**config.mk**
```make
export PLATFORM = ihp-sg13g2
export DESIGN_NAME = mix_columns_engine
export DESIGN_NICKNAME = d
export VERILOG_FILES = /design/src/rtl/aes_pkg.sv /design/src/rtl/mix_column_word.sv /design/src/rtl/mix_columns_engine.sv
export SDC_FILE = /design/constraint.sdc
export NUM_CORES = 1
export LEC_CHECK = 0
export ABC_AREA = 1
export BUFFER_PORTS_ARGS = -buffer_cell sg13g2_buf_4
export CAP_MARGIN = 10
export CELL_PAD_IN_SITES_DETAIL_PLACEMENT = 1
export CELL_PAD_IN_SITES_GLOBAL_PLACEMENT = 1
export CORE_ASPECT_RATIO = 0.8
export CORE_UTILIZATION = 33
export DETAILED_ROUTE_END_ITERATION = 10
export GPL_TIMING_DRIVEN = 0
export HOLD_SLACK_MARGIN = 0.06
export PLACE_DENSITY = 0.64
export SLEW_MARGIN = 5
export SYNTH_ARGS = -nofsm -noshare
export SYNTH_HDL_FRONTEND = slang
export SYNTH_SLANG_ARGS = --single-unit
```
**constraint.sdc**
```tcl
create_clock -name clk -period 1.95 [get_ports clk]
set_clock_uncertainty 0.15 [all_clocks]
set_input_delay 0.0975 -clock clk [delete_from_list [all_inputs] [get_ports clk]]
set_output_delay 0.0975 -clock clk [all_outputs]
set_load 0.02 [all_outputs]
```
**src/rtl/aes_pkg.sv**
```systemverilog
// Shared AES MixColumns types and GF(2^8) helpers, reduction polynomial 0x11b.
// All multiples are built from xtime and XOR so no multiplier is ever inferred.
package aes_pkg;

    typedef logic [7:0]    byte_t;
    typedef logic [31:0]   column_t;
    // Column 0 sits in the most significant 32 bits, matching the bus layout.
    typedef column_t [0:3] state_t;

    typedef enum logic {
        MC_FWD = 1'b0,
        MC_INV = 1'b1
    } mc_mode_e;

    localparam logic [1:0] ST_IDLE = 2'd0;
    localparam logic [1:0] ST_BUSY = 2'd1;
    localparam logic [1:0] ST_DONE = 2'd2;

    function automatic byte_t xtime(input byte_t b);
        return {b[6:0], 1'b0} ^ (b[7] ? 8'h1b : 8'h00);
    endfunction

    function automatic byte_t gf_mul2(input byte_t b);
        return xtime(b);
    endfunction

    function automatic byte_t gf_mul3(input byte_t b);
        return xtime(b) ^ b;
    endfunction

    function automatic byte_t gf_mul9(input byte_t b);
        return xtime(xtime(xtime(b))) ^ b;
    endfunction

    function automatic byte_t gf_mulb(input byte_t b);
        return xtime(xtime(xtime(b))) ^ xtime(b) ^ b;
    endfunction

    function automatic byte_t gf_muld(input byte_t b);
        return xtime(xtime(xtime(b))) ^ xtime(xtime(b)) ^ b;
    endfunction

    function automatic byte_t gf_mule(input byte_t b);
        return xtime(xtime(xtime(b))) ^ xtime(xtime(b)) ^ xtime(b);
    endfunction

endpackage

```
**src/rtl/mix_column_word.sv**
```systemverilog
// Combinational MixColumns / InvMixColumns on one 32-bit column.
// The row-0 byte is the most significant byte of the column.
import aes_pkg::*;

module mix_column_word (
    input  column_t  col_i,
    input  mc_mode_e mode_i,
    output column_t  col_o
);

    byte_t a, b, c, d;

    assign {a, b, c, d} = col_i;

    always_comb begin
        if (mode_i == MC_FWD) begin
            col_o = {gf_mul2(a) ^ gf_mul3(b) ^ c ^ d,
                     a ^ gf_mul2(b) ^ gf_mul3(c) ^ d,
                     a ^ b ^ gf_mul2(c) ^ gf_mul3(d),
                     gf_mul3(a) ^ b ^ c ^ gf_mul2(d)};
        end else begin
            col_o = {gf_mule(a) ^ gf_mulb(b) ^ gf_muld(c) ^ gf_mul9(d),
                     gf_mul9(a) ^ gf_mule(b) ^ gf_mulb(c) ^ gf_muld(d),
                     gf_muld(a) ^ gf_mul9(b) ^ gf_mule(c) ^ gf_mulb(d),
                     gf_mulb(a) ^ gf_muld(b) ^ gf_mul9(c) ^ gf_mule(d)};
        end
    end

endmodule

```
**src/rtl/mix_columns_engine.sv**
```systemverilog
// Handshaked AES MixColumns/InvMixColumns engine; COLS_PER_CYCLE columns per beat,
// transformed in place in the state register over 4/COLS_PER_CYCLE beats.
import aes_pkg::*;

module mix_columns_engine #(
    parameter int COLS_PER_CYCLE = 4
) (
    input  logic         clk,
    input  logic         rst_n,
    input  logic         IN_VALID,
    output logic         IN_READY,
    input  logic [127:0] IN_DATA,
    input  logic         MODE,
    output logic         OUT_VALID,
    input  logic         OUT_READY,
    output logic [127:0] OUT_DATA
);

    localparam int NBEATS = 4 / COLS_PER_CYCLE;
    localparam int SHIFT  = (COLS_PER_CYCLE == 1) ? 0 : ((COLS_PER_CYCLE == 2) ? 1 : 2);

    if (!(COLS_PER_CYCLE == 1 || COLS_PER_CYCLE == 2 || COLS_PER_CYCLE == 4)) begin : g_bad_cols
        $error("mix_columns_engine: COLS_PER_CYCLE must be 1, 2 or 4");
    end

    logic [1:0] fsm_q, fsm_d;
    logic [1:0] beat_q, beat_d;
    state_t     state_q, state_d, state_xf;
    mc_mode_e   mode_q, mode_d;
    logic       accept;
    logic       last_beat;

    column_t    mixed   [COLS_PER_CYCLE];
    logic [1:0] col_idx [COLS_PER_CYCLE];

    assign IN_READY  = (fsm_q == ST_IDLE) || ((fsm_q == ST_DONE) && OUT_READY);
    assign accept    = IN_VALID && IN_READY;
    assign last_beat = (beat_q == 2'(NBEATS - 1));
    assign OUT_VALID = (fsm_q == ST_DONE);
    assign OUT_DATA  = state_q;

    // Beat b owns the contiguous column group starting at b*COLS_PER_CYCLE.
    for (genvar k = 0; k < COLS_PER_CYCLE; k++) begin : g_col
        assign col_idx[k] = (beat_q << SHIFT) | 2'(k);

        mix_column_word u_mcw (
            .col_i  (state_q[col_idx[k]]),
            .mode_i (mode_q),
            .col_o  (mixed[k])
        );
    end

    always_comb begin
        state_xf = state_q;
        for (int k = 0; k < COLS_PER_CYCLE; k++) begin
            state_xf[col_idx[k]] = mixed[k];
        end
    end

    always_comb begin
        fsm_d   = fsm_q;
        beat_d  = beat_q;
        state_d = state_q;
        mode_d  = mode_q;
        case (fsm_q)
            ST_IDLE: ;
            ST_BUSY: begin
                state_d = state_xf;
                beat_d  = beat_q + 2'd1;
                if (last_beat) begin
                    fsm_d  = ST_DONE;
                    beat_d = 2'd0;
                end
            end
            ST_DONE: begin
                if (OUT_READY) begin
                    fsm_d = ST_IDLE;
                end
            end
            default: fsm_d = ST_IDLE;
        endcase
        // A new block may be taken from IDLE or on the same edge the result leaves DONE.
        if (accept) begin
            state_d = IN_DATA;
            mode_d  = mc_mode_e'(MODE);
            beat_d  = 2'd0;
            fsm_d   = ST_BUSY;
        end
    end

    always_ff @(posedge clk) begin
        if (!rst_n) begin
            fsm_q   <= ST_IDLE;
            beat_q  <= 2'd0;
            state_q <= '0;
            mode_q  <= MC_FWD;
        end else begin
            fsm_q   <= fsm_d;
            beat_q  <= beat_d;
            state_q <= state_d;
            mode_q  <= mode_d;
        end
    end

endmodule

```
==> reports/metrics.yaml, run 1 <==
min_period_ps: 1939
yosysWarningCount: 1
syn_avg_cell_area_um2: 13.27
gp_congestion: 0.5148
required_ps: 1980
power.internal_uw: 23050
dpl-instance-area_um2: 44180
worst_path_max_delay_cell: "dfrbpq_1"
critPathMaxStageDelay_ps: 210
end_kind: "flip-flop"
drive_gt1_share_pct: 20.06
clk_pin_slew_ps: 20
tap_cells: 0
h-tree-depth: 5
synthCells: 2891
combPwrFrac_pct: 76.5
synthFlopType: "dfrbpq_1"
hold_viol: 0
violations: "fanout limit"
cts_tree: "built"
wire_per_inst_um: 40.61
vdd_ir_drop_max_mv: 40.38
stdcell_area_um2: 52930
final_max_slew_viol_count: 0
synth_compound_area_share_pct: 14.36
tns_ps: 0
fin_nets: 4019
num_vias: 23470
grt_use_total_pct: 14.04
grt_pass1_vias: 23390
fp.dieH_um: 340.0
grt_max_degree: 17
switching_share_pct: 45.60
grt_pass1_wl_um: 213000
cts_made_buffers: 49
synth_top_area_share_pct: 39.53
setup_ws_ps: 10.58
cp.arrival_ps: 1970
antenna_found_initial: 0
seqPwrFrac_pct: 11.5
area_growth_pct: 37.96
synth-xor-area-share_pct: 47.37
fillers: 8202
dieArea_um2: 141500
root_buffer: "buf_16"
core_area_um2: 115100
mostFrequentLayoutCells: "1045 x xnor2_1, 344 x buf_4, 319 x buf_1"
cts_max_path_buffers: 3
synthTopCellsByArea: "xnor2_1 40%, dfrbpq_1 17%, xor2_1 7.8%"
synth_area_leader_cell: "xnor2_1"
cp_top_family: "simple AND/OR/NAND/NOR gates"
p_leak_uw: 3.961
synth_area_um2: 38370
synthSimpleGateAreaFrac_pct: 11.40
diodes: 0
ys_seq_area_share_pct: 16.98
crit_chain: "buf_8 -> buf_8 -> xnor2_1 -> buf_2 -> xnor2_1 -> xor2_1 -> buf_2 -> inv_1 -> nand3_1 -> nand2_1 -> nand2b_1 -> nand3_1 -> nand2_2 -> nand2b_1 -> a21oi_1"
pre_cts_ws_ps: -1364
synthMuxAreaShare_pct: 0
outcome: "finished with violations"
clockPowerShare_pct: 12.0
io_pins: 263
rsz0062_at_grt: "yes"
grt-ovfl-total: 0
cp_num_buf_inv: 5
fin_crit_sh_pct: 99.46
ys_ff_latch: 133
fp.dieW_um: 416.2
cap_viol_max_count: 0
slew_headroom_pct: 81.71
min_path_type: "primary input to flip-flop"
drc: 0
path_class: "flip-flop to flip-flop"
synth_comb_area_leader: "XOR/XNOR gates"
numPortBuffers: 261
crit_path_start_kind: "flip-flop"
final_common_cell: "xnor2_1"
drtAntennaViolNets: 0
drt_iter0_drc: 1743
p_sw_uw: 19320
synth_cell_types: 30
initial_core_util_pct: 33.33
num_rows: 80
drv_fanout: 1
powerDensity_nw_per_um2: 800.6
setup_viol: 0
insertion_delay_ps: 320
clock_sinks: 133
rrSetupSlack_ps: 10
drt_wl_total_um: 157900
dr.pass1.iters: 5
max_slew.worst_pin.slew_ps: 458.5
vias_per_cell: 6.034
hpwl_um: 125600
crit_path_max_fanout: 8
fmax_mhz: 515.6
[area by class of cell]
| cell class | instances | area (um2) | area share [%] |
|---|---|---|---|
| clock buffers | 49 | 2223 | 4.199 |
| repair buffers | 822 | 10560 | 19.95 |
| tie cells | 133 | 965.3 | 1.824 |
| plain buffers | 279 | 3914 | 7.394 |
| clock inverters | 5 | 27.22 | 0.05142 |
| inverters | 89 | 497.1 | 0.9392 |
| flip-flops and latches | 133 | 6563 | 12.40 |
| multi-input cells | 2379 | 28180 | 53.24 |
[Yosys cell counts (32+ instances only)]
master,instances
buf_1,110
nand3_1,94
nand2b_1,113
a21oi_1,290
xor2_1,207
buf_4,35
nand2_1,289
xnor2_1,1045
inv_1,88
o21ai_1,262
dfrbpq_1,133
buf_2,105
buf_8,32
[worst paths after layout]
path                   endpoint  cells past startpoint         start
hold / removal    OUT_DATA[125]                      4         rst_n
setup reg to reg   OUT_DATA[51]                     15  OUT_DATA[32]
setup / recovery   OUT_DATA[51]                     15  OUT_DATA[32]
hold reg to reg       beat_q[0]                      2     beat_q[0]
[stage by stage]
step	std cells	power, uW	utilization (%)	hold slack, ps
after floorplan	3023	26160	-	88.48
after global placement	3284	32570	37.46	152.1
after detailed placement	3431	33230	38.38	157.6
after CTS	3747	39930	43.90	66.60
after global routing	3889	44670	45.99	116.6
final	3889	42380	45.99	127.1
[sequential cells by signal, indices dropped and copies added, names as in the netlist]
register,cells
OUT_DATA,128
beat_q,2
fsm_q,2
mode_q,1
[logic make-up after synthesis]
logic type,Yosys count
XOR/XNOR,1252
AND/OR/NAND/NOR,537
flip-flops,133
other,1
AO/OA/AOI/OAI,590
buffers and inverters,378
[routing by layer]
layer / up-vias / GRT usage, % / part of all wire, % / wire, um
Metal2: 11430 / 31.78 / 48 / 75330
Metal3: 899 / 24.14 / 47 / 73610
Metal5: - / 0.05799 / 0.20 / 316
Metal1: 11100 / - / - / -
Metal4: 38 / 0.7834 / 5.5 / 8670
[what timing repair did]
action / CTS / global route
endpoints found under the hold margin: 130 / 0
setup buffers: 131 / 150
hold buffers: 133 / 0
gates resized for setup: 229 / 226
setup endpoints to repair: 133 / 117
pin swaps: 104 / 143
[tightest hold or removal path: cells and delay by family]
family | cells | cell delay, ps
AOI/OAI and AO/OA | 2 | 130
buffers and inverters | 2 | 320
[power groups by stage]
stage	Combinational, uW	Sequential [uW]	Clock [uW]
2_1_floorplan	21100	5030	0
3_3_place_gp	27800	4800	0
3_5_place_dp	28400	4810	0
4_1_cts	30000	4800	5120
5_1_grt	34500	4900	5280
6_report	32400	4850	5090
(Power assumes the default switching activity.)
==> run 2: changes to the inputs <==
--- a/config.mk
+++ b/config.mk
@@ -11,11 +11,11 @@
 export CELL_PAD_IN_SITES_DETAIL_PLACEMENT = 1
 export CELL_PAD_IN_SITES_GLOBAL_PLACEMENT = 1
 export CORE_ASPECT_RATIO = 0.8
-export CORE_UTILIZATION = 33
+export CORE_UTILIZATION = 48
 export DETAILED_ROUTE_END_ITERATION = 10
 export GPL_TIMING_DRIVEN = 0
 export HOLD_SLACK_MARGIN = 0.06
-export PLACE_DENSITY = 0.64
+export PLACE_DENSITY = 0.87
 export SLEW_MARGIN = 5
 export SYNTH_ARGS = -nofsm -noshare
 export SYNTH_HDL_FRONTEND = slang
==> reports/metrics.yaml, run 2 (same netlist as run 1, synthesis figures left out) <==
fmax_mhz: 432.3
power.internal_uw: 24670
hold_depth: 4
outcome: "finished with violations"
grt-ovfl-total: 0
cp.depth: 14
powerDensity_nw_per_um2: 921.8
vias_per_cell: 7.945
fin_nets: 4254
io_pins: 263
clock_sinks: 133
clockPowerShare_pct: 10.3
drive_gt1_share_pct: 23.67
stdcell_area_um2: 56330
r2r_cells: 14
cp_num_buf_inv: 4
num_vias: 32770
insertion_delay_ps: 330
cts_tree: "built"
max_slew.worst_pin.slew_ps: 546.7
cp.arrival_ps: 2360
worst_path_max_delay_cell: "dfrbpq_1"
dpl-instance-area_um2: 44180
initial_core_util_pct: 48.77
critPathMaxStageDelay_ps: 210
crit_chain: "buf_2 -> xnor2_1 -> buf_1 -> buf_8 -> xor2_1 -> buf_1 -> nand2_1 -> nand2_1 -> nand2_1 -> nand3_1 -> nand3_1 -> nand2_2 -> nand2_2 -> a21oi_2"
setup_ws_ps: -363.2
drtAntennaViolNets: 0
h-tree-depth: 5
fp.dieW_um: 351.1
largest_reg_flops: 128
required_ps: 2000
grt_pass1_wl_um: 256500
min_path_type: "primary input to flip-flop"
crit_path_start_kind: "flip-flop"
rsz0062_at_grt: "yes"
fin_crit_sh_pct: 118.6
cap_viol_max_count: 0
wire_per_inst_um: 56.35
gp_congestion: 0.6076
core_area_um2: 78680
mostFrequentLayoutCells: "1045 x xnor2_1, 502 x buf_1, 337 x buf_4"
vdd_ir_drop_max_mv: 19.43
grt_pass1_vias: 26400
cp_top_family: "simple AND/OR/NAND/NOR gates"
drt_iter0_drc: 5794
clk_pin_slew_ps: 30
grt_use_total_pct: 23.75
fillers: 5388
antenna_found_initial: 0
tns_ps: -14160
dieArea_um2: 101100
tap_cells: 0
hold_viol: 0
drv_fanout: 1
cts_max_path_buffers: 3
dr.pass1.iters: 7
root_buffer: "buf_16"
p_sw_uw: 27250
grt_max_degree: 17
min_period_ps: 2313
area_growth_pct: 46.81
cp_common_cell: "nand2_1"
final_core_util_pct: 71.59
crit_path_max_fanout: 5
pre_cts_ws_ps: -1000
path_class: "flip-flop to flip-flop"
diodes: 0
num_rows: 66
drc: 0
end_kind: "flip-flop"
setup_viol: 116
violations: "fanout limit, setup timing"
cts_made_buffers: 49
final_max_slew_viol_count: 0
hpwl_um: 124100
p_leak_uw: 1.366
switching_share_pct: 52.49
seqPwrFrac_pct: 9.6
fp.dieH_um: 287.9
drt_wl_total_um: 232400
final_common_cell: "xnor2_1"
slew_headroom_pct: 78.20
combPwrFrac_pct: 80.1
numPortBuffers: 261
-- run 2: cell count changes in the layout (fill, tap and decap cells not counted), moves of 4 or more --
cell / delta
nand2_1: -66
buf_2: +18
buf_1: +183
inv_1: -4
buf_4: -7
a21oi_1: -41
dfrbpq_2: +25
dfrbpq_1: -25
buf_8: +22
a21oi_2: +41
buf_16: +22
nand2_2: +66
-- run 2: timing repair --
item	CTS	global route
gates resized for setup	280	431
gates cloned	0	0
endpoints found under the hold margin	129	1
hold buffers	129	1
setup buffers	165	369
pin swaps	124	319
endpoints found under the setup margin	133	130
-- run 2: power groups by stage --
stage	clock network, uW	logic (uW)	registers (uW)
global route	5430	41800	5030
finish	5350	41600	5000
global placement	0	26700	4810
floorplan	0	21100	5030
CTS	5090	31100	4830
detailed placement	0	28500	4820
-- run 2: final cells by class --
class / count / area, um2 / share of cell area (%)
Multi-Input combinational cell: 2379 / 28670 / 50.89
Timing Repair Buffer: 1065 / 13180 / 23.40
Sequential cell: 133 / 6608 / 11.73
Buffer: 271 / 4151 / 7.370
Clock buffer: 49 / 2223 / 3.946
Tie cell: 133 / 965.3 / 1.714
Inverter: 89 / 508.0 / 0.9019
Clock inverter: 5 / 27.22 / 0.04832
-- run 2: worst register-to-register path, stage delays in order (launching register included) --
cell and delay [ps]:
dfrbpq_1 210, buf_2 180, xnor2_1 150, buf_1 170, buf_8 120, xor2_1 180
buf_1 150, nand2_1 120, nand2_1 80, nand2_1 130, nand3_1 90, nand3_1 160
nand2_2 110, nand2_2 100, a21oi_2 100
-- run 2: worst paths after layout --
path,start,to,slack (ps)
worst max register to register,OUT_DATA[82],OUT_DATA[83],-360
worst max-delay path,OUT_DATA[82],OUT_DATA[83],-360
worst min-delay path,IN_DATA[94],OUT_DATA[94],170
worst min register to register,beat_q[0],beat_q[0],210
-- run 2: per-stage QoR --
step	hold slack, ps	power (uW)	instances
after global placement	143.5	31490	3284
after global routing	122.0	52270	4124
after detailed placement	152.9	33300	3431
final	173.5	51920	4124
after floorplan	88.48	26160	3023
after CTS	72.40	41050	3775
-- run 2: metal layers --
metal	wire [um]	track usage, %	up-vias
Metal5	9104	1.678	-
Metal4	52360	9.185	768
Metal3	86390	34.36	5136
Metal2	84530	52.31	15320
Metal1	-	-	11540
